This design was run with a modified .lib file in place of the original IHP SG13G2 PDK's. Gate delays, capacitances and power were changed (see the excerpt below), so these are not the results of the original IHP SG13G2. The PDK's .lef, .gds and wire RC files are unchanged.

## src/rtl/lsu_pkg.sv

```systemverilog
// ============================================================================
//  Module      : lsu_pkg
//  Description : Shared constants, FSM state type and funct3 legality helper
//                for the load/store unit.
//  Revision    : 1.0 - initial release
// ============================================================================
`default_nettype none

package lsu_pkg;

  // RISC-V funct3 encodings for load/store widths
  localparam logic [2:0] F3_B  = 3'b000;
  localparam logic [2:0] F3_H  = 3'b001;
  localparam logic [2:0] F3_W  = 3'b010;
  localparam logic [2:0] F3_BU = 3'b100;
  localparam logic [2:0] F3_HU = 3'b101;

  typedef enum logic [1:0] {
    IDLE   = 2'd0,
    REQ    = 2'd1,
    WAIT_R = 2'd2,
    RESP   = 2'd3
  } lsu_state_t;

  // Stores only have signed-width codes; loads also allow the unsigned variants
  function automatic logic f3_legal(input logic we, input logic [2:0] f3);
    logic legal;
    legal = (f3 == F3_B) || (f3 == F3_H) || (f3 == F3_W);
    if (!we) begin
      legal = legal || (f3 == F3_BU) || (f3 == F3_HU);
    end
    return legal;
  endfunction

endpackage

`default_nettype wire

```

## src/rtl/lsu_if.sv

```systemverilog
// ============================================================================
//  Module      : lsu_if
//  Description : Data-memory bus between the load/store unit (master) and
//                the memory system (slave). Valid/ready request channel and
//                a read-data-valid return.
//  Revision    : 1.0 - initial release
// ============================================================================
`default_nettype none

interface lsu_if;
  logic        bus_valid;
  logic        bus_ready;
  logic        bus_we;
  logic [31:0] bus_addr;
  logic [3:0]  bus_wstrb;
  logic [31:0] bus_wdata;
  logic        bus_rvalid;
  logic [31:0] bus_rdata;

  modport master (
    output bus_valid, bus_we, bus_addr, bus_wstrb, bus_wdata,
    input  bus_ready, bus_rvalid, bus_rdata
  );

  modport slave (
    input  bus_valid, bus_we, bus_addr, bus_wstrb, bus_wdata,
    output bus_ready, bus_rvalid, bus_rdata
  );
endinterface

`default_nettype wire

```

## src/rtl/lsu_align.sv

```systemverilog
// ============================================================================
//  Module      : lsu_align
//  Description : Purely combinational lane logic for the load/store unit:
//                store data replication and byte strobes, load extraction
//                with sign/zero extension, misalignment and funct3 checks.
//  Revision    : 1.0 - initial release
// ============================================================================
`default_nettype none

module lsu_align
  import lsu_pkg::*;
(
  input  logic        i_we,
  input  logic [2:0]  i_funct3,
  input  logic [1:0]  i_lane,
  input  logic [31:0] i_wdata,
  input  logic [31:0] i_rdata,
  output logic [31:0] o_store_wdata,
  output logic [3:0]  o_store_wstrb,
  output logic [31:0] o_load_data,
  output logic        o_misaligned,
  output logic        o_illegal
);

  logic [7:0]  w_byte;
  logic [15:0] w_half;

  // Replicate store data across all lanes and enable only the addressed bytes
  always_comb begin
    o_store_wdata = i_wdata;
    o_store_wstrb = 4'b0000;
    case (i_funct3[1:0])
      2'b00: begin
        o_store_wdata = {4{i_wdata[7:0]}};
        o_store_wstrb = 4'b0001 << i_lane;
      end
      2'b01: begin
        o_store_wdata = {2{i_wdata[15:0]}};
        o_store_wstrb = i_lane[1] ? 4'b1100 : 4'b0011;
      end
      default: begin
        o_store_wdata = i_wdata;
        o_store_wstrb = 4'b1111;
      end
    endcase
    // Loads never write any byte
    if (!i_we) begin
      o_store_wstrb = 4'b0000;
    end
  end

  // Pick the addressed byte/halfword out of the read word and extend it
  always_comb begin
    w_byte      = i_rdata[{i_lane, 3'b000} +: 8];
    w_half      = i_rdata[{i_lane[1], 4'b0000} +: 16];
    o_load_data = 32'h0;
    case (i_funct3)
      F3_B:    o_load_data = {{24{w_byte[7]}}, w_byte};
      F3_H:    o_load_data = {{16{w_half[15]}}, w_half};
      F3_W:    o_load_data = i_rdata;
      F3_BU:   o_load_data = {24'h0, w_byte};
      F3_HU:   o_load_data = {16'h0, w_half};
      default: o_load_data = 32'h0;
    endcase
  end

  // Flag accesses that must be answered with an error and no bus traffic
  always_comb begin
    o_illegal    = !f3_legal(i_we, i_funct3);
    o_misaligned = 1'b0;
    case (i_funct3[1:0])
      2'b01:   o_misaligned = i_lane[0];
      2'b10:   o_misaligned = (i_lane != 2'b00);
      default: o_misaligned = 1'b0;
    endcase
  end

endmodule

`default_nettype wire

```

## src/rtl/lsu.sv

```systemverilog
// ============================================================================
//  Module      : lsu
//  Description : Load/store unit. Accepts one core access at a time, checks
//                it, drives a valid/ready data bus, waits for read data under
//                a watchdog and returns a single-cycle response. Stall holds
//                the core PC while an access is outstanding.
//  Revision    : 1.0 - initial release
// ============================================================================
`default_nettype none

module lsu
  import lsu_pkg::*;
#(
  parameter int unsigned TIMEOUT_CYCLES = 255
) (
  input  logic        clk,
  input  logic        reset_n,
  input  logic        req_valid,
  output logic        req_ready,
  input  logic        req_we,
  input  logic [2:0]  req_funct3,
  input  logic [31:0] req_addr,
  input  logic [31:0] req_wdata,
  output logic        rsp_valid,
  output logic [31:0] rsp_rdata,
  output logic        rsp_err,
  output logic        stall,
  lsu_if.master       mem
);

  // Expiry is detected one count early so the error lands exactly
  // TIMEOUT_CYCLES cycles after entering WAIT_R
  localparam logic [7:0] c_timeout_m1 = 8'(TIMEOUT_CYCLES - 1);

  lsu_state_t  r_state;
  lsu_state_t  w_state_nxt;

  logic        r_we;
  logic [2:0]  r_funct3;
  logic [1:0]  r_lane;

  logic        r_bus_we;
  logic [31:0] r_bus_addr;
  logic [3:0]  r_bus_wstrb;
  logic [31:0] r_bus_wdata;

  logic [7:0]  r_cnt;
  logic [7:0]  w_cnt_nxt;

  logic [31:0] r_rsp_rdata;
  logic [31:0] w_rsp_rdata_nxt;
  logic        r_rsp_err;
  logic        w_rsp_err_nxt;

  logic        w_sel_we;
  logic [2:0]  w_sel_funct3;
  logic [1:0]  w_sel_lane;
  logic [31:0] w_store_wdata;
  logic [3:0]  w_store_wstrb;
  logic [31:0] w_load_data;
  logic        w_misaligned;
  logic        w_illegal;
  logic        w_fault;
  logic        w_launch;

  // In IDLE the checker looks at the live request; afterwards at the capture
  assign w_sel_we     = (r_state == IDLE) ? req_we          : r_we;
  assign w_sel_funct3 = (r_state == IDLE) ? req_funct3      : r_funct3;
  assign w_sel_lane   = (r_state == IDLE) ? req_addr[1:0]   : r_lane;

  lsu_align u_align (
    .i_we          (w_sel_we),
    .i_funct3      (w_sel_funct3),
    .i_lane        (w_sel_lane),
    .i_wdata       (req_wdata),
    .i_rdata       (mem.bus_rdata),
    .o_store_wdata (w_store_wdata),
    .o_store_wstrb (w_store_wstrb),
    .o_load_data   (w_load_data),
    .o_misaligned  (w_misaligned),
    .o_illegal     (w_illegal)
  );

  assign w_fault  = w_misaligned | w_illegal;
  assign w_launch = (r_state == IDLE) && req_valid && !w_fault;

  // State register
  always_ff @(posedge clk or negedge reset_n) begin
    if (!reset_n) begin
      r_state <= IDLE;
    end else begin
      r_state <= w_state_nxt;
    end
  end

  // Next state, watchdog count and response payload
  always_comb begin
    w_state_nxt     = r_state;
    w_cnt_nxt       = r_cnt;
    w_rsp_rdata_nxt = 32'h0;
    w_rsp_err_nxt   = 1'b0;
    case (r_state)
      IDLE: begin
        if (req_valid) begin
          if (w_fault) begin
            w_state_nxt   = RESP;
            w_rsp_err_nxt = 1'b1;
          end else begin
            w_state_nxt = REQ;
          end
        end
      end
      REQ: begin
        if (mem.bus_ready) begin
          if (r_we) begin
            w_state_nxt = RESP;
          end else begin
            w_state_nxt = WAIT_R;
            w_cnt_nxt   = 8'h00;
          end
        end
      end
      WAIT_R: begin
        w_cnt_nxt = r_cnt + 8'h01;
        if (mem.bus_rvalid) begin
          w_state_nxt     = RESP;
          w_rsp_rdata_nxt = w_load_data;
        end else if (r_cnt == c_timeout_m1) begin
          w_state_nxt   = RESP;
          w_rsp_err_nxt = 1'b1;
        end
      end
      RESP: begin
        w_state_nxt = IDLE;
      end
      default: begin
        w_state_nxt = IDLE;
      end
    endcase
  end

  // Capture the access attributes and the bus request on acceptance
  always_ff @(posedge clk or negedge reset_n) begin
    if (!reset_n) begin
      r_we        <= 1'b0;
      r_funct3    <= 3'b000;
      r_lane      <= 2'b00;
      r_bus_we    <= 1'b0;
      r_bus_addr  <= 32'h0;
      r_bus_wstrb <= 4'h0;
      r_bus_wdata <= 32'h0;
    end else if (w_launch) begin
      r_we        <= req_we;
      r_funct3    <= req_funct3;
      r_lane      <= req_addr[1:0];
      r_bus_we    <= req_we;
      r_bus_addr  <= {req_addr[31:2], 2'b00};
      r_bus_wstrb <= w_store_wstrb;
      r_bus_wdata <= w_store_wdata;
    end
  end

  // Response-timeout watchdog counter
  always_ff @(posedge clk or negedge reset_n) begin
    if (!reset_n) begin
      r_cnt <= 8'h00;
    end else begin
      r_cnt <= w_cnt_nxt;
    end
  end

  // Response payload register; zero whenever no response is being presented
  always_ff @(posedge clk or negedge reset_n) begin
    if (!reset_n) begin
      r_rsp_rdata <= 32'h0;
      r_rsp_err   <= 1'b0;
    end else begin
      r_rsp_rdata <= w_rsp_rdata_nxt;
      r_rsp_err   <= w_rsp_err_nxt;
    end
  end

  assign req_ready     = (r_state == IDLE);
  assign rsp_valid     = (r_state == RESP);
  assign rsp_rdata     = r_rsp_rdata;
  assign rsp_err       = r_rsp_err;
  assign stall         = req_valid & ~rsp_valid;

  assign mem.bus_valid = (r_state == REQ);
  assign mem.bus_we    = r_bus_we;
  assign mem.bus_addr  = r_bus_addr;
  assign mem.bus_wstrb = r_bus_wstrb;
  assign mem.bus_wdata = r_bus_wdata;

endmodule

`default_nettype wire

```

## src/flat_wrapper.sv

```systemverilog
// flat-port wrapper written by rule: the top's interface ports become plain ports
module lsu_flat import lsu_pkg::*;
#(
  parameter int unsigned TIMEOUT_CYCLES = 255
)
  (clk, reset_n, req_valid, req_ready, req_we, req_funct3, req_addr, req_wdata, rsp_valid, rsp_rdata, rsp_err, stall, mem_bus_valid, mem_bus_we, mem_bus_addr, mem_bus_wstrb, mem_bus_wdata, mem_bus_ready, mem_bus_rvalid, mem_bus_rdata);
  lsu_if mem_i ();
  input  logic clk;
  input  logic reset_n;
  input  logic req_valid;
  output logic req_ready;
  input  logic req_we;
  input  logic [2:0] req_funct3;
  input  logic [31:0] req_addr;
  input  logic [31:0] req_wdata;
  output logic rsp_valid;
  output logic [31:0] rsp_rdata;
  output logic rsp_err;
  output logic stall;
  output wire logic [$bits(mem_i.bus_valid)-1:0] mem_bus_valid;
  output wire logic [$bits(mem_i.bus_we)-1:0] mem_bus_we;
  output wire logic [$bits(mem_i.bus_addr)-1:0] mem_bus_addr;
  output wire logic [$bits(mem_i.bus_wstrb)-1:0] mem_bus_wstrb;
  output wire logic [$bits(mem_i.bus_wdata)-1:0] mem_bus_wdata;
  input wire logic [$bits(mem_i.bus_ready)-1:0] mem_bus_ready;
  input wire logic [$bits(mem_i.bus_rvalid)-1:0] mem_bus_rvalid;
  input wire logic [$bits(mem_i.bus_rdata)-1:0] mem_bus_rdata;
  assign mem_bus_valid = mem_i.bus_valid;
  assign mem_bus_we = mem_i.bus_we;
  assign mem_bus_addr = mem_i.bus_addr;
  assign mem_bus_wstrb = mem_i.bus_wstrb;
  assign mem_bus_wdata = mem_i.bus_wdata;
  assign mem_i.bus_ready = mem_bus_ready;
  assign mem_i.bus_rvalid = mem_bus_rvalid;
  assign mem_i.bus_rdata = mem_bus_rdata;
  lsu #(.TIMEOUT_CYCLES(TIMEOUT_CYCLES)) u_core (.clk(clk), .reset_n(reset_n), .req_valid(req_valid), .req_ready(req_ready), .req_we(req_we), .req_funct3(req_funct3), .req_addr(req_addr), .req_wdata(req_wdata), .rsp_valid(rsp_valid), .rsp_rdata(rsp_rdata), .rsp_err(rsp_err), .stall(stall), .mem(mem_i));
endmodule
```

## config.mk

```make
export PLATFORM = ihp-sg13g2
export DESIGN_NAME = lsu_flat
export DESIGN_NICKNAME = d
export VERILOG_FILES = /design/src/rtl/lsu_pkg.sv /design/src/rtl/lsu_if.sv /design/src/rtl/lsu_align.sv /design/src/rtl/lsu.sv /design/src/flat_wrapper.sv
export SDC_FILE = /design/constraint.sdc
export NUM_CORES = 1
export LEC_CHECK = 0
export BUFFER_PORTS_ARGS = -buffer_cell sg13g2_buf_2
export CAP_MARGIN = 20
export CELL_PAD_IN_SITES_DETAIL_PLACEMENT = 1
export CELL_PAD_IN_SITES_GLOBAL_PLACEMENT = 2
export CORE_MARGIN = 24
export CORE_UTILIZATION = 37
export DETAILED_ROUTE_END_ITERATION = 8
export GPL_ROUTABILITY_DRIVEN = 0
export LIB_FILES = /design/modified/sg13g2_stdcell_typ_1p20V_25C.lib
export PLACE_DENSITY = 0.94
export SLEW_MARGIN = 20
export SYNTH_ARGS = -nofsm -noshare
export SYNTH_HDL_FRONTEND = slang
export SYNTH_HIERARCHICAL = 1
export SYNTH_SLANG_ARGS = --single-unit
```

## constraint.sdc

```tcl
create_clock -name clk -period 3.9 [get_ports clk]
set_input_delay 0.585 -clock clk [delete_from_list [all_inputs] [get_ports clk]]
set_output_delay 0.585 -clock clk [all_outputs]
set_load 0.005 [all_outputs]
```

## ihp-sg13g2_excerpts/config.mk

```make
# Excerpt of ihp-sg13g2/config.mk
# A value set with ?= is a default, which the design's own settings replace.
export DONT_USE_CELLS += \
sg13g2_lgcp_1 \
sg13g2_sighold \
sg13g2_slgcp_1 \
sg13g2_dfrbp_2
export MIN_ROUTING_LAYER    ?= Metal2
export MAX_ROUTING_LAYER    ?= Metal5
```

## ihp-sg13g2_excerpts/tech.lef

```lef
# Excerpt of ihp-sg13g2/lef/sg13g2_tech.lef
LAYER Metal2
  TYPE ROUTING ;
  DIRECTION VERTICAL ;
  PITCH 0.48 ;
  WIDTH 0.20 ;
END Metal2
LAYER Metal3
  TYPE ROUTING ;
  DIRECTION HORIZONTAL ;
  PITCH 0.42 ;
  WIDTH 0.20 ;
END Metal3
LAYER Metal4
  TYPE ROUTING ;
  DIRECTION VERTICAL ;
  PITCH 0.48 ;
  WIDTH 0.20 ;
END Metal4
LAYER Metal5
  TYPE ROUTING ;
  DIRECTION HORIZONTAL ;
  PITCH 0.42 ;
  WIDTH 0.20 ;
END Metal5
# Excerpt of ihp-sg13g2/lef/sg13g2_stdcell.lef
SITE CoreSite
  CLASS CORE ;
  SIZE 0.48 BY 3.78 ;
END CoreSite
```

## ihp-sg13g2_excerpts/setRC.tcl

```tcl
# Excerpt of ihp-sg13g2/setRC.tcl
# Resistance in kohm and capacitance in pF, per um of wire. Final timing uses extracted values instead.
set_layer_rc -layer Metal2 -resistance 2.53519E-03 -capacitance 1.69121E-04
set_layer_rc -layer Metal3 -resistance 1.54329E-03 -capacitance 1.82832E-04
set_layer_rc -layer Metal4 -resistance 6.31424E-04 -capacitance 1.66454E-04
set_layer_rc -layer Metal5 -resistance 6.84051E-04 -capacitance 8.57431E-05
set_wire_rc -signal -resistance 2.07259E-03 -capacitance 1.73072E-04
set_wire_rc -clock -resistance 2.48603E-03 -capacitance 1.44812E-04
```

## ihp-sg13g2_excerpts/modified/cells.lib

```liberty
/* Modified .lib (not the original IHP SG13G2 values) */
/* Excerpt of the modified library that the flow read. It holds, for a selection of cell families,
   the type with the most total area after synthesis of run 1. Some cells of the worst setup path
   after layout of run 1 are included. Delay tables are given for some arcs of that path, cut to the
   rows and columns near its slews and loads. Where several tables fit an arc's edges, the slowest
   sets its delay; tables that set no delay on this path are left out. The other tables are samples,
   cut to their first index points. Everything else is left out. */
/* /design/modified/sg13g2_stdcell_typ_1p20V_25C.lib (modified) */
library (sg13g2_stdcell_typ_1p20V_25C) {
  delay_model : table_lookup;
  capacitive_load_unit (1,pf);
  leakage_power_unit : "1pW";
  time_unit : "1ns";
  voltage_unit : "1V";
  nom_voltage : 1.2;
  power_lut_template (POWER_7x7ds1) {
    variable_1 : input_transition_time;
    variable_2 : total_output_net_capacitance;
  }
  lu_table_template (TIMING_DELAY_7x7ds1) {
    variable_1 : input_net_transition;
    variable_2 : total_output_net_capacitance;
  }
  power_lut_template (passive_POWER_7x1ds1) {
    variable_1 : input_transition_time;
  }
  cell (sg13g2_a21oi_1) {
    area : 9.072;
    cell_leakage_power : 74.41;
    pin (Y) {
      direction : "output";
      function : "!((A1*A2)+B1)";
      max_capacitance : 0.3;
      timing () {
        related_pin : "A1";
        timing_sense : negative_unate;
        timing_type : combinational;
        cell_rise (TIMING_DELAY_7x7ds1) {
          index_1 ("0.0186, 0.0966");
          index_2 ("0.001, 0.0234");
          values ( \
            "0.0670816, 0.255545", \
            "0.103886, 0.301962" \
          );
        }
      }
    }
    pin (A1) {
      direction : "input";
      capacitance : 0.00319476;
    }
    pin (A2) {
      direction : "input";
      capacitance : 0.00323246;
    }
    pin (B1) {
      direction : "input";
      capacitance : 0.00305099;
    }
  }
  cell (sg13g2_and2_1) {
    area : 9.072;
    cell_leakage_power : 184.397;
    pin (X) {
      direction : "output";
      function : "(A*B)";
      max_capacitance : 0.3;
      timing () {
        related_pin : "A";
        timing_sense : positive_unate;
        timing_type : combinational;
        cell_rise (TIMING_DELAY_7x7ds1) {
          index_1 ("0.0186, 0.0966, 0.174");
          index_2 ("0.001, 0.0234, 0.039");
          values ( \
            "0.0987833, 0.201272, 0.26639", \
            "0.146746, 0.250685, 0.315689", \
            "0.17822, 0.283391, 0.348732" \
          );
        }
      }
    }
    pin (A) {
      direction : "input";
      capacitance : 0.00233916;
    }
    pin (B) {
      direction : "input";
      capacitance : 0.00233323;
    }
  }
  cell (sg13g2_buf_1) {
    area : 7.2576;
    pin (X) {
      direction : "output";
      function : "A";
      max_capacitance : 0.3;
      timing () {
        related_pin : "A";
        timing_sense : positive_unate;
        timing_type : combinational;
        cell_fall (TIMING_DELAY_7x7ds1) {
          index_1 ("0.0966, 0.174, 0.3294, 0.6408");
          index_2 ("0.0234, 0.039, 0.0648");
          values ( \
            "0.136451, 0.170002, 0.225144", \
            "0.156925, 0.190581, 0.24587", \
            "0.186805, 0.22037, 0.275721", \
            "0.227781, 0.261379, 0.316598" \
          );
        }
      }
    }
    pin (A) {
      direction : "input";
      capacitance : 0.00212759;
    }
  }
  cell (sg13g2_buf_8) {
    area : 23.5872;
    cell_leakage_power : 443.322;
    pin (X) {
      direction : "output";
      function : "A";
      max_capacitance : 2.4;
    }
    pin (A) {
      direction : "input";
      capacitance : 0.00805183;
    }
  }
  cell (sg13g2_dfrbpq_1) {
    area : 48.9888;
    cell_leakage_power : 525.831;
    pin (Q) {
      direction : "output";
      function : "IQ";
      max_capacitance : 0.3;
      timing () {
        related_pin : "CLK";
        timing_sense : non_unate;
        timing_type : rising_edge;
        cell_fall (TIMING_DELAY_7x7ds1) {
          index_1 ("0.0186, 0.0966");
          index_2 ("0.001, 0.0234");
          values ( \
            "0.256113, 0.347136", \
            "0.318544, 0.409776" \
          );
        }
      }
    }
    pin (CLK) {
      direction : "input";
      capacitance : 0.00216035;
      internal_power () {
        rise_power (passive_POWER_7x1ds1) {
          index_1 ("0.0186, 0.0966");
          values ( \
            "0.00883744, 0.0085284" \
          );
        }
      }
    }
    pin (D) {
      direction : "input";
      capacitance : 0.0011073;
    }
    pin (RESET_B) {
      direction : "input";
      capacitance : 0.00396759;
    }
    ff (IQ,IQN) {
      clear : "RESET_B'";
      clocked_on : "CLK";
      next_state : "D";
    }
  }
  cell (sg13g2_inv_1) {
    area : 5.4432;
    cell_leakage_power : 61.1131;
    pin (Y) {
      direction : "output";
      function : "!(A)";
      max_capacitance : 0.3;
      timing () {
        related_pin : "A";
        timing_sense : negative_unate;
        timing_type : combinational;
        cell_rise (TIMING_DELAY_7x7ds1) {
          index_1 ("0.0186, 0.0966");
          index_2 ("0.001, 0.0234");
          values ( \
            "0.0207703, 0.0857459", \
            "0.0402317, 0.128653" \
          );
        }
      }
    }
    pin (A) {
      direction : "input";
      capacitance : 0.00286745;
    }
  }
  cell (sg13g2_mux2_1) {
    area : 18.144;
    cell_leakage_power : 273.436;
    pin (X) {
      direction : "output";
      function : "(!S*A0)+(S*A1)";
      max_capacitance : 0.3;
      internal_power () {
        related_pin : "S";
        rise_power (POWER_7x7ds1) {
          index_1 ("0.0186, 0.0966");
          index_2 ("0.001, 0.0234");
          values ( \
            "0.0126167, 0.0131457", \
            "0.0124897, 0.012992" \
          );
        }
      }
    }
    pin (A0) {
      direction : "input";
      capacitance : 0.00228005;
    }
    pin (A1) {
      direction : "input";
      capacitance : 0.00236538;
    }
    pin (S) {
      direction : "input";
      capacitance : 0.00414125;
    }
  }
  cell (sg13g2_mux2_2) {
    area : 19.9584;
    pin (X) {
      direction : "output";
      function : "(!S*A0)+(S*A1)";
      max_capacitance : 0.6;
      timing () {
        related_pin : "S";
        timing_sense : negative_unate;
        timing_type : combinational;
        when : "(A0 * !A1)";
        cell_fall (TIMING_DELAY_7x7ds1) {
          index_1 ("0.0966, 0.174, 0.3294");
          index_2 ("0.001, 0.0468");
          values ( \
            "0.289975, 0.408245", \
            "0.321936, 0.439914", \
            "0.367899, 0.485811" \
          );
        }
      }
    }
    pin (A0) {
      direction : "input";
      capacitance : 0.00227311;
    }
    pin (A1) {
      direction : "input";
      capacitance : 0.00235772;
    }
    pin (S) {
      direction : "input";
      capacitance : 0.00413459;
    }
  }
  cell (sg13g2_nand2_1) {
    area : 7.2576;
    cell_leakage_power : 92.62;
    pin (Y) {
      direction : "output";
      function : "!(A*B)";
      max_capacitance : 0.3;
    }
    pin (A) {
      direction : "input";
      capacitance : 0.00308795;
    }
    pin (B) {
      direction : "input";
      capacitance : 0.00318659;
    }
  }
  cell (sg13g2_nand3_1) {
    area : 9.072;
    pin (Y) {
      direction : "output";
      function : "!(A*B*C)";
      max_capacitance : 0.3;
      timing () {
        related_pin : "C";
        timing_sense : negative_unate;
        timing_type : combinational;
        cell_fall (TIMING_DELAY_7x7ds1) {
          index_1 ("0.0186, 0.0966, 0.174");
          index_2 ("0.001, 0.0234, 0.039");
          values ( \
            "0.0874412, 0.294545, 0.436728", \
            "0.126826, 0.342357, 0.485302", \
            "0.15283, 0.38278, 0.527608" \
          );
        }
      }
    }
    pin (A) {
      direction : "input";
      capacitance : 0.00308135;
    }
    pin (B) {
      direction : "input";
      capacitance : 0.00322015;
    }
    pin (C) {
      direction : "input";
      capacitance : 0.00318771;
    }
  }
  cell (sg13g2_nor2_1) {
    area : 7.2576;
    pin (Y) {
      direction : "output";
      function : "!(A+B)";
      max_capacitance : 0.3;
      timing () {
        related_pin : "B";
        timing_sense : negative_unate;
        timing_type : combinational;
        cell_rise (TIMING_DELAY_7x7ds1) {
          index_1 ("0.0186, 0.0966, 0.174");
          index_2 ("0.001, 0.0234");
          values ( \
            "0.0524567, 0.248468", \
            "0.0863111, 0.300718", \
            "0.104598, 0.349945" \
          );
        }
      }
    }
    pin (A) {
      direction : "input";
      capacitance : 0.00301027;
    }
    pin (B) {
      direction : "input";
      capacitance : 0.00288987;
    }
  }
  cell (sg13g2_nor2b_1) {
    area : 9.072;
    cell_leakage_power : 106.812;
    pin (Y) {
      direction : "output";
      function : "!(A+!B_N)";
      max_capacitance : 0.3;
    }
    pin (A) {
      direction : "input";
      capacitance : 0.00289425;
    }
    pin (B_N) {
      direction : "input";
      capacitance : 0.00224327;
    }
  }
  cell (sg13g2_o21ai_1) {
    area : 9.072;
    cell_leakage_power : 144.37;
    pin (Y) {
      direction : "output";
      function : "!((A1+A2)*B1)";
      max_capacitance : 0.3;
      timing () {
        related_pin : "A1";
        timing_sense : negative_unate;
        timing_type : combinational;
        cell_rise (TIMING_DELAY_7x7ds1) {
          index_1 ("0.0186, 0.0966, 0.174");
          index_2 ("0.001, 0.0234, 0.039");
          values ( \
            "0.0848887, 0.284006, 0.42035", \
            "0.121092, 0.325161, 0.461863", \
            "0.144633, 0.360382, 0.497585" \
          );
        }
      }
      internal_power () {
        related_pin : "B1";
        rise_power (POWER_7x7ds1) {
          index_1 ("0.0186, 0.0966");
          index_2 ("0.001, 0.0234, 0.039");
          values ( \
            "0.00212315, 0.002767, 0.00275744", \
            "0.00193088, 0.00247109, 0.00251995" \
          );
        }
      }
    }
    pin (A1) {
      direction : "input";
      capacitance : 0.00306811;
    }
    pin (A2) {
      direction : "input";
      capacitance : 0.00303995;
    }
    pin (B1) {
      direction : "input";
      capacitance : 0.00292076;
    }
  }
  cell (sg13g2_or4_1) {
    area : 14.5152;
    cell_leakage_power : 145.208;
    pin (X) {
      direction : "output";
      function : "(A+B+C+D)";
      max_capacitance : 0.3;
      timing () {
        related_pin : "A";
        timing_sense : positive_unate;
        timing_type : combinational;
        cell_rise (TIMING_DELAY_7x7ds1) {
          index_1 ("0.0186, 0.0966");
          index_2 ("0.001, 0.0234, 0.039");
          values ( \
            "0.0979475, 0.198927, 0.262995", \
            "0.160414, 0.261171, 0.325261" \
          );
        }
      }
    }
    pin (A) {
      direction : "input";
      capacitance : 0.00295015;
    }
    pin (B) {
      direction : "input";
      capacitance : 0.00284675;
    }
    pin (C) {
      direction : "input";
      capacitance : 0.0028094;
    }
    pin (D) {
      direction : "input";
      capacitance : 0.00271581;
    }
  }
  cell (sg13g2_tielo) {
    area : 7.2576;
    cell_leakage_power : 46.2784;
    pin (L_LO) {
      direction : "output";
      function : "0";
    }
  }
  cell (sg13g2_xnor2_1) {
    area : 14.5152;
    cell_leakage_power : 142.18;
    pin (Y) {
      direction : "output";
      function : "!(A^B)";
      max_capacitance : 0.3;
      timing () {
        related_pin : "A";
        timing_sense : non_unate;
        timing_type : combinational;
        cell_rise (TIMING_DELAY_7x7ds1) {
          index_1 ("0.0186, 0.0966, 0.174");
          index_2 ("0.001, 0.0234");
          values ( \
            "0.0685391, 0.234883", \
            "0.103242, 0.275415", \
            "0.124799, 0.310422" \
          );
        }
      }
    }
    pin (A) {
      direction : "input";
      capacitance : 0.0053407;
    }
    pin (B) {
      direction : "input";
      capacitance : 0.00483389;
    }
  }
}
```

(results with the modified .lib)
# Cells and area after synthesis of run 1, for the excerpt's cell types

Cells by type:

| cell                          | number | total area (sq um) |
|---|---|---|
| dfrbpq_1                      | 115    | 5633.7 |
| mux2_1                        | 96     | 1741.8 |
| o21ai_1                       | 43     | 390.1 |
| and2_1                        | 39     | 353.8 |
| buf_8                         | 12     | 283.0 |
| a21oi_1                       | 31     | 281.2 |
| mux2_2                        | 10     | 199.6 |
| nand2_1                       | 26     | 188.7 |
| nor2b_1                       | 18     | 163.3 |
| inv_1                         | 29     | 157.9 |
| buf_1                         | 20     | 145.2 |
| nor2_1                        | 14     | 101.6 |
| nand3_1                       | 5      | 45.4 |
| or4_1                         | 1      | 14.5 |
| xnor2_1                       | 1      | 14.5 |
| tielo                         | 1      | 7.3 |
| types not in the excerpt (14) | 37     | 455.1 |
| total                         | 498    | 10176.6 |

# Slew, load and delay along the final worst setup path of run 1

With extracted wires. A load is pins plus wire; the timer also models wire resistance, so a delay can differ from the table's value at that load.

Kind: reg-to-reg
Launch clock arrival: 0.3339 ns

Arcs:

| cell     | pins     | edge in and out | wire delay to the input (ns) | slew at the input (ns) | load (pF) | arc delay (ns) | output arrival (ns) |
|---|---|---|---|---|---|---|---|
| dfrbpq_1 | CLK to Q | rise to fall    | 0.0000                       | 0.0199                 | 0.0191    | 0.3306         | 0.6645 |
| nor2_2   | B to Y   | fall to rise    | 0.0001                       | 0.1099                 | 0.0189    | 0.1792         | 0.8438 |
| buf_1    | A to X   | rise to rise    | 0.0002                       | 0.1561                 | 0.0385    | 0.1995         | 1.0435 |
| mux2_2   | S to X   | rise to fall    | 0.0005                       | 0.1561                 | 0.0153    | 0.3512         | 1.3952 |
| nor2_2   | B to Y   | fall to rise    | 0.0002                       | 0.0801                 | 0.0226    | 0.1824         | 1.5778 |
| nor2_1   | A to Y   | rise to fall    | 0.0001                       | 0.1721                 | 0.0091    | 0.1467         | 1.7246 |
| nor2_1   | B to Y   | fall to rise    | 0.0001                       | 0.0963                 | 0.0103    | 0.1752         | 1.9000 |
| nand3_1  | C to Y   | rise to fall    | 0.0001                       | 0.1622                 | 0.0344    | 0.4778         | 2.3779 |
| buf_1    | A to X   | fall to fall    | 0.0012                       | 0.4604                 | 0.0384    | 0.2360         | 2.6151 |
| buf_1    | A to X   | fall to fall    | 0.0006                       | 0.1225                 | 0.0421    | 0.1833         | 2.7990 |
| mux2_1   | S to X   | fall to rise    | 0.0001                       | 0.1300                 | 0.0064    | 0.2616         | 3.0606 |

Data arrival time: 3.0607 ns
Data required time: 4.0297 ns
Slack: 0.9690 ns

(results with the modified .lib)
==> results of run 1 <==
[stage by stage]
stage	worst slack, ns	total power [uW]	instances	util (%)	area, um^2
finish	0.969	5350	785	50.2	13500
global route	0.699	5660	785	50.2	13500
CTS	0.897	5400	785	50.2	13500
detailed placement	0.935	3900	723	44.3	11900
global placement	1.17	3820	723	44.3	11900
floorplan	1.53	3330	499	-	10200
[power by group through the flow]
| stage | clock network (uW) | registers (uW) | logic, uW |
|---|---|---|---|
| final | 1470 | 1990 | 1890 |
| after global routing | 1560 | 2030 | 2070 |
| after CTS | 1490 | 1990 | 1920 |
| after detailed placement | 0 | 1990 | 1910 |
| after global placement | 0 | 1980 | 1840 |
| after floorplan | 0 | 1960 | 1370 |
[worst min path at each step]
stage,startpoint,endpoint,slack (ns),depth (start not counted)
after global placement,u_core/r_cnt[4]$_DFFE_PN0P_,u_core/r_cnt[4]$_DFFE_PN0P_,0.47,1
after floorplan,u_core/r_cnt[4]$_DFFE_PN0P_,u_core/r_cnt[4]$_DFFE_PN0P_,0.45,1
final,req_addr[20],u_core/mem.bus_addr[20]$_DFFE_PN0P_,0.51,2
after global routing,req_addr[15],u_core/mem.bus_addr[15]$_DFFE_PN0P_,0.48,2
after detailed placement,u_core/r_cnt[4]$_DFFE_PN0P_,u_core/r_cnt[4]$_DFFE_PN0P_,0.51,1
after CTS,req_addr[15],u_core/mem.bus_addr[15]$_DFFE_PN0P_,0.48,2
[registers in the layout, indices dropped and copies added, names as in the netlist]
signal / flops
u_core/r_lane: 2
u_core/mem.bus_addr: 30
u_core/mem.bus_we: 1
u_core/rsp_err: 1
u_core/mem.bus_wstrb: 4
u_core/r_cnt: 8
u_core/r_funct3: 3
u_core/rsp_rdata: 32
u_core/r_state: 2
u_core/mem.bus_wdata: 32
[cells in the final DEF, fill, tap and decap left out, types with 18 or more instances in the layout]
| master | count |
|---|---|
| mux2_1 | 96 |
| inv_1 | 29 |
| buf_1 | 71 |
| and2_1 | 39 |
| buf_8 | 33 |
| dfrbpq_1 | 115 |
| nand2_1 | 26 |
| o21ai_1 | 43 |
| buf_2 | 208 |
| nor2b_1 | 18 |
| a21oi_1 | 31 |
[layer usage]
layer   vias to the layer above  routed length (um)  track usage, %
Metal1                     2337                   -               -
Metal2                     2186               15200            20.4
Metal3                       53               11400            11.7
Metal4                        0                 337               0
Metal5                        -                   0               0
[logic make-up (layout without fill, tap and decap cells)]
family	Yosys count	in the layout	synth area share, %
simple gates	119	119	10.4
flops	115	115	55.4
mux	106	106	19.1
compound gates	84	84	7.70
buf+inv	71	357	7.11
xor+xnor	2	2	0.285
other cells	1	2	0.0713
[area by class of cell]
cell class / count / area (um^2)
multi-input combinational: 311 / 3810
tie: 2 / 14.5
fill: 1768 / 13400
clock buffer: 62 / 1600
inverter: 29 / 158
timing repair buffer: 266 / 2310
sequential: 115 / 5630
[worst reg2reg max path, stage by stage (launching register included)]
cell and delay [ns]:
dfrbpq_1 0.33, nor2_2 0.18, buf_1 0.20, mux2_2 0.35, nor2_2 0.18, nor2_1 0.15, nor2_1 0.18, nand3_1 0.48
buf_1 0.24, buf_1 0.18, mux2_1 0.26
==> results.md, run 1 <==
- FMAX: 341 MHz
- Final Hold Fails: 0
- CTS Hold Bufs: 0
- Final hold slack: 0.511 ns
- Setup Total Neg Slack: 0 ns
- Longest Clk Path Bufs: 3
- Crit path time final: roughly 2.9 ns
- # DRC: 0
- Tcrit/Tclk final: 75.2%
- Total Wirelength: 26,900 um
- Yosys warnings: 5
- Clock H-tree levels: 5
- Netlist Area Pre-Place: around 0.01 mm^2
- Iteration-0 DRC Markers: 169
- Comb pwr share: 35.3%
- Sw Ratio: 26.5%
- Crit-path most repeated cell: buf_1
- Post-synth cell types: 30
- VDD IR max: 0.00340 V
- Post-Synthesis Cells: 498
- Area Overhead vs Synth: 32.9%
- Final Skew: about 0.011 ns
- Pins over their fanout limit: 1
- Yosys top cell by area: dfrbpq_1
- Slowest cell on crit path: nand3_1
- TritonCTS buffer count: between 40 and 50
- CTS tree: done
- Flop pwr share: around 37%
- Synth area leaders: dfrbpq_1, mux2_1, o21ai_1
- Measured slew at the worst slew-check pin: 0.782 ns
- Slew Viols, Final: 0
- Reg2Reg Setup Slack: 0.97 ns
- Die span in y: 214 um
- Largest fanout on the critical path: 8
- CP Depth: 10
- Max Cap Violations: 0
- Num rows: between 40 and 50
- RSZ-0062 raised after global routing: no
- Most frequent cells after synthesis: dfrbpq_1, mux2_1, o21ai_1, and2_1, a21oi_1
- Cell with the most instances after synthesis: dfrbpq_1
- Crit end category: flip-flop
- Drt wl/cell: 34.3 um
- PwrDens: 395 mW/mm^2
- Starting Density: 37.8%
- Vias in the first global route: about 5,000
- Avg Inst Size Synth: 20.4 um^2
- Clk slew on worst S/H paths: about 0.020 ns
- Failing checks: max-fanout violations
- First-pass GRT wire length: 38,900 um
- CTS Sinks: 115
- Leak: 0.711 uW
- DP Wirelength: around 22,000 um
- #FFs+latches synth: about 120
- Min-delay worst type: input port to flip-flop
- TritonRoute pass-1 iters: 4
- Die area: 0.0457 mm^2
- CORE AREA: between 0.02 and 0.03 mm^2
- Status: finished, violations left
- Initial antenna violation count: 0
- N_diodes: 0
- Horiz. Die Dim: 214 um
- Pin count of the biggest net entering global routing: 17
- Post-CTS Setup Bufs: 0
- Kind of critical path: flip-flop to flip-flop
- Clock power share: 27.5%
- Delay-heaviest family, CP: simple AND/OR/NAND/NOR gates
- Tap cell count: 0
- Normalized max-slew margin: 68.8%
- Vias: 4,576
- Register area share after synthesis: roughly 55%
- CP startpoint kind: flip-flop
- I/O pins: between 200 and 250
- Critical Path Start: u_core/r_state[0]$_DFFE_PN0P_
- # setup viols final: 0
- Cts repair resizes: 0
- Routed Antenna Nets: 0
- FF-to-FF path depth: 10
- Root Driver: buf_8
- Port bufs: 208
- Nets@finish: 879
- Post-synth top area share: between 50% and 60%
- Synth Flop Type: dfrbpq_1
- End of the worst register-to-register path: u_core/mem.bus_wdata[2]$_DFFE_PN0P_
- Worst EP arrival: 3.06 ns
- Cell Chain, Critical Path: nor2_2 -> buf_1 -> mux2_2 -> nor2_2 -> nor2_1 -> nor2_1 -> nand3_1 -> buf_1 -> buf_1 -> mux2_1
- Largest stage delay, worst path: 0.48 ns
- Cell-internal power: 3930 uW
- FF-to-FF Start: u_core/r_state[0]$_DFFE_PN0P_
- GRT overflow: 0
- DR vias/cell: roughly 5.8
- WP buf/inv: 3
- Switching power total: 1420 uW
- Ratio of cells with drive above 1 in the final layout: 34.6%
- CP Capture Point: u_core/mem.bus_wdata[2]$_DFFE_PN0P_
- Worst-Skew Late Latency: 0.34 ns
- Worst path required time: 4.03 ns
- Tot GR Track Use: 7.79%
Note: power is estimated with default switching activity, not from simulation.
==> run 2: changes to the inputs <==
CORE_UTILIZATION = 34   (was 37)
PLACE_DENSITY = 0.88   (was 0.94)
clock period = 2.98 ns   (was 3.9 ns; I/O delays follow)
(results with the modified .lib)
==> run 2 against run 1 <==
- the flow still finishes with violations (max-fanout violations)
- critical path depth unchanged
- worst hold slack worse by 0.13 ns
- clock skew fell by 0.0047 ns
- non-clock buffer count is 3 higher
- worst setup slack got worse by 0.72 ns
- power up 32%
- core utilization is 4.1 points lower
- clock power is 32% higher
- largest cell class unchanged
- via count up 0.20%
- maximum frequency rose by 7.2%
- sequential share of layout area down 0.078 points
==> results.md, run 2 (synthesis results as in run 1) <==
- First-pass GRT wire length: 40,200 um
- Final Skew: 0.00608 ns
- Reg area: 0.00563 mm^2
- Num rows: 45
- Pin count of the biggest net entering global routing: 17
- Nets@finish: between 800 and 900
- Starting Density: 34.6%
- Metal3 Track Usage GR: 11.2%
- Drt wl/cell: 34.6 um
- Leak: 0.835 uW
- Tcrit/Tclk final: 91.7%
- Crit path time final: 2.73 ns
- Pins over their fanout limit: 1
- N_diodes: 0
- Largest fanout on the critical path: 8
- Status: finished, violations left
- Setup Total Neg Slack: 0 ns
- Clock H-tree levels: 5
- Tap cell count: 0
- DP Wirelength: 22,200 um
- Vias: between 4,000 and 5,000
- FILL cells: 1,953
- CP startpoint kind: flip-flop
- Crit end category: flip-flop
- Total Wirelength: 27,300 um
- Horiz. Die Dim: 221 um
- CTS tree: done
- CORE AREA: 0.0294 mm^2
- Wl on Metal2: 15,300 um
- Measured slew at the worst slew-check pin: 0.506 ns
- Area of the multi-input gates: about 0.0038 mm^2
- Ratio of cells with drive above 1 in the final layout: 34.8%
- Slowest cell on crit path: mux2_2
- Failing checks: max-fanout violations
- Die area: 0.0488 mm^2
- Die span in y: 221 um
- Cell count after placement: between 700 and 800
- Routed Antenna Nets: 0
- Fin cells: just under 800
- I/O pins: 211
- Cell Chain, Critical Path: nor2_2 -> mux2_2 -> nor2_2 -> nor2_1 -> nor2_1 -> nand3_1 -> buf_2 -> buf_1 -> buf_1 -> mux2_1
- Worst path required time: 3.11 ns
- GR Util Metal2: 19.5%
- PwrDens: 519 mW/mm^2
- Metal4 wire length: 294 um
- Commonest cells after routing, fill and taps aside: buf_2, dfrbpq_1, mux2_1
- Commonest non-fill, non-tap cell in the layout: buf_2
- Most Used Layer, Global Route: Metal2
- Vias in the first global route: 5,045
- Worst EP arrival: between 2 and 3 ns
- Design Area, Final: 0.0135 mm^2
- TritonCTS buffer count: 49
- Largest stage delay, worst path: 0.45 ns
- Worst-Skew Late Latency: 0.34 ns
- FF-to-FF Start: u_core/r_state[0]$_DFFE_PN0P_
- # setup viols final: 0
- Clk slew on worst S/H paths: 0.02 ns
- Initial antenna violation count: 0
- Normalized max-slew margin: 79.8%
- DR vias/cell: 5.82
- FMAX: roughly 370 MHz
- Critical Path Start: u_core/r_state[0]$_DFFE_PN0P_
- Iteration-0 DRC Markers: 266
- Area Overhead vs Synth: 33.1%
- TritonRoute pass-1 iters: 4
- Root Driver: buf_8
- Longest Clk Path Bufs: 3
- Tot GR Track Use: 7.45%
- Placed cell areas: ~0.012 mm^2
- Delay-heaviest family, CP: simple AND/OR/NAND/NOR gates
- Min-delay src: req_addr[30]
- # DRC: 0
- GRT Metal4 Usage: less than 1%
- Kind of critical path: flip-flop to flip-flop
- Metal3 routed WL: 11,600 um
- GRT overflow: 0
- Slew Viols, Final: 0
- Max Cap Violations: 0
- CTS Sinks: 115
- WP buf/inv: 3
- Port bufs: 208
- VDD IR max: 0.00713 V
- Final Hold Fails: 0
- RSZ-0062 raised after global routing: no
- Min-delay worst type: input port to flip-flop
[run 2: per-layer routing]
layer | vias to the layer above | share of wire (%)
Metal5 | - | 0
Metal4 | 0 | 1.1
Metal3 | 66 | 43
Metal2 | 2178 | 56
Metal1 | 2341 | -
[run 2: final timing paths]
| kind | endpoint | slack, ns | cells after the start |
|---|---|---|---|
| max in group asynchronous | u_core/mem.bus_wdata[17]$_DFFE_PN0P_ | 1.78 | 5 |
| min | u_core/mem.bus_addr[30]$_DFFE_PN0P_ | 0.38 | 2 |
| min reg2reg | u_core/r_cnt[4]$_DFFE_PN0P_ | 0.51 | 1 |
| min in group asynchronous | u_core/mem.bus_wdata[28]$_DFFE_PN0P_ | 0.39 | 1 |
| max reg2reg | u_core/mem.bus_addr[29]$_DFFE_PN0P_ | 0.25 | 10 |
| max | u_core/mem.bus_addr[29]$_DFFE_PN0P_ | 0.25 | 10 |
[run 2: through the flow]
step	worst slack (ns)	util, %	hold WS (ns)	power (uW)
CTS	0.122	46.0	0.349	7090
detailed placement	0.149	40.6	0.507	5110
global route	0.0594	46.1	0.341	7440
floorplan	0.615	-	0.447	4360
global placement	0.329	40.6	0.466	5010
finish	0.247	46.1	0.376	7040
[run 2: repair_timing]
| item | in CTS | in global routing |
|---|---|---|
| gates resized for setup | 0 | 0 |
| setup buffers | 0 | 3 |
| hold buffers | 0 | 0 |
| setup endpoints to repair | 0 | 55 |
[run 2: worst reg2reg max path: cells and delay by family, from the launching register on]
family / cells / stage delay, ns
muxes: 2 / 0.72
and+or+nand+nor: 5 / 1.01
buffers and inverters: 3 / 0.47
DFF: 1 / 0.33
[run 2: report_power, final]
group / total, uW / switching (uW) / internal, uW
Clock: 1940 / 579 / 1360
Combinational: 2500 / 1100 / 1410
Sequential: 2600 / 209 / 2390
[run 2: final cells by class]
class | count | area share, %
tie | 2 | 0.107
timing repair buffer | 269 | 17.2
inverter | 29 | 1.16
multi-input combinational | 311 | 28.1
sequential | 115 | 41.6
clock buffer | 62 | 11.8
==> run 3: changes to the inputs <==
SETUP_SLACK_MARGIN = 0.3   (was default)
(results with the modified .lib)
==> run 3 against run 2 <==
- the run still ends with max-fanout violations unresolved
- clock skew about the same
- sequential power hardly changed
- worst hold slack improved by 0.0011 ns
- core utilization grew 0.37 points
- worst setup slack better by 0.20 ns
- clock power hardly changed
==> results.md, run 3 (synthesis results as in run 1) <==
- Slew Viols, Final: 0
- PwrDens: 520 mW/mm^2
- Starting Density: 34.6%
- Crit path time final: 2.53 ns
- Leak: 0.829 uW
- GRT overflow: 0
- Clock H-tree levels: 5
- Kind of critical path: flip-flop to flip-flop
- Final Skew: 0.00609 ns
- CORE AREA: 0.0294 mm^2
- First-pass GRT wire length: 40,300 um
- GRT Metal4 Usage: less than 1%
- Area of the multi-input gates: roughly 0.0038 mm^2
- Min-delay worst type: input port to flip-flop
- CTS Sinks: ~120
- Port bufs: 208
- Num rows: 45
- Drt wl/cell: 34.5 um
- Normalized max-slew margin: 82.3%
- Tot Pwr: around 7100 uW
- Reg2Reg Setup Slack: about 0.45 ns
- Commonest cells after routing, fill and taps aside: buf_2, dfrbpq_1, mux2_1
- FILL cells: approximately 2,000
- Failing checks: max-fanout violations
- Status: finished, violations left
- Root Driver: buf_8
- Ratio of cells with drive above 1 in the final layout: 35.4%
- Vias: 4,666
- Tap cell count: 0
- Total Wirelength: around 28,000 um
- Largest fanout on the critical path: 8
- Crit end category: flip-flop
- DP Wirelength: between 20,000 and 25,000 um
- GR Util Metal2: 19.6%
- Max Cap Violations: 0
- Most Used Layer, Global Route: Metal2
- Worst EP arrival: 2.66 ns
- CP startpoint kind: flip-flop
- # setup viols final: 0
- Vias in the first global route: 5,070
- FF-to-FF path depth: 12
- Metal3 Track Usage GR: 11.2%
- Worst-Skew Late Latency: 0.34 ns
- Horiz. Die Dim: around 220 um
- Area Overhead vs Synth: 34.2%
- DR vias/cell: between 5 and 6
- CTS Hold Bufs: 0
- Reg area: 0.00563 mm^2
- Pin count of the biggest net entering global routing: 17
- # DRC: 0
- Worst path required time: 3.11 ns
- N_diodes: 0
- Commonest non-fill, non-tap cell in the layout: buf_2
- Die span in y: 221 um
- Routed Antenna Nets: 0
- Die area: approximately 0.049 mm^2
- I/O pins: 211
- Setup Total Neg Slack: 0 ns
- Clk slew on worst S/H paths: roughly 0.020 ns
- Pins over their fanout limit: 1
- CTS tree: done
- Longest Clk Path Bufs: 3
- Nets@finish: 893
- Iteration-0 DRC Markers: ~260
- TritonRoute pass-1 iters: 4
- TritonCTS buffer count: 49
- Initial antenna violation count: 0
- Tot GR Track Use: 7.47%
- RSZ-0062 raised after global routing: yes
- Tcrit/Tclk final: a little over four fifths
- Final Hold Fails: 0
- Hold path cells: 2
- VDD IR max: roughly 0.0058 V
- Measured slew at the worst slew-check pin: 0.443 ns
- FMAX: 395 MHz
[run 3: cell types whose count changed in the layout (fill, tap and decap cells not counted), sizes merged]
cell	before	now
buf	331	342
[run 3: layout make-up]
type,count,area share (%)
Sequential cell,115,41.2
Multi-Input combinational cell,311,27.9
Timing Repair Buffer,280,17.9
Clock buffer,62,11.7
Inverter,29,1.16
Tie cell,2,0.106
[run 3: per-stage QoR]
step	cell area [um^2]	hold WS, ns	cells	utilization, %	worst slack, ns
4_1_cts	13600	0.349	791	46.2	0.350
3_3_place_gp	11900	0.466	723	40.6	0.329
5_1_grt	13700	0.341	799	46.5	0.238
2_1_floorplan	10200	0.447	499	-	0.615
6_report	13700	0.377	799	46.5	0.450
3_5_place_dp	11900	0.507	723	40.6	0.149
[run 3: power breakdown]
| group | internal, uW | switching (uW) |
|---|---|---|
| sequential | 2390 | 211 |
| combinational | 1450 | 1120 |
| clock | 1360 | 583 |
[run 3: worst paths after layout]
kind	endpoint	from
hold reg to reg	u_core/r_cnt[4]$_DFFE_PN0P_	u_core/r_cnt[4]$_DFFE_PN0P_
max in group asynchronous	u_core/mem.bus_wdata[17]$_DFFE_PN0P_	reset_n
setup / recovery	u_core/mem.bus_addr[29]$_DFFE_PN0P_	u_core/r_state[0]$_DFFE_PN0P_
setup reg to reg	u_core/mem.bus_addr[29]$_DFFE_PN0P_	u_core/r_state[0]$_DFFE_PN0P_
min in group asynchronous	u_core/mem.bus_wdata[28]$_DFFE_PN0P_	reset_n
hold / removal	u_core/mem.bus_addr[30]$_DFFE_PN0P_	req_addr[30]
[run 3: critical path, cell delays in order, from the launching register on]
cell and delay, ns:
dfrbpq_1 0.33, nor2_2 0.21, buf_1 0.12, mux2_2 0.34, nor2b_2 0.12, nand2_1 0.11, o21ai_1 0.10, nor2_2 0.13
nand3_1 0.09, buf_2 0.10, buf_1 0.19, buf_2 0.19, mux2_1 0.28
[run 3: metal layers]
metal | wire length, um | vias up
Metal1 | - | 2367
Metal2 | 15400 | 2228
Metal3 | 11700 | 69
Metal4 | 438 | 2
Metal5 | 7 | -
[run 3: what timing repair did]
action | 4_1_cts | 5_1_grt
pin swaps | 2 | 4
setup buffers | 6 | 8
resized for setup | 0 | 7
gates cloned | 0 | 0
hold endpoints to repair | 0 | 0
setup endpoints to repair | 62 | 77
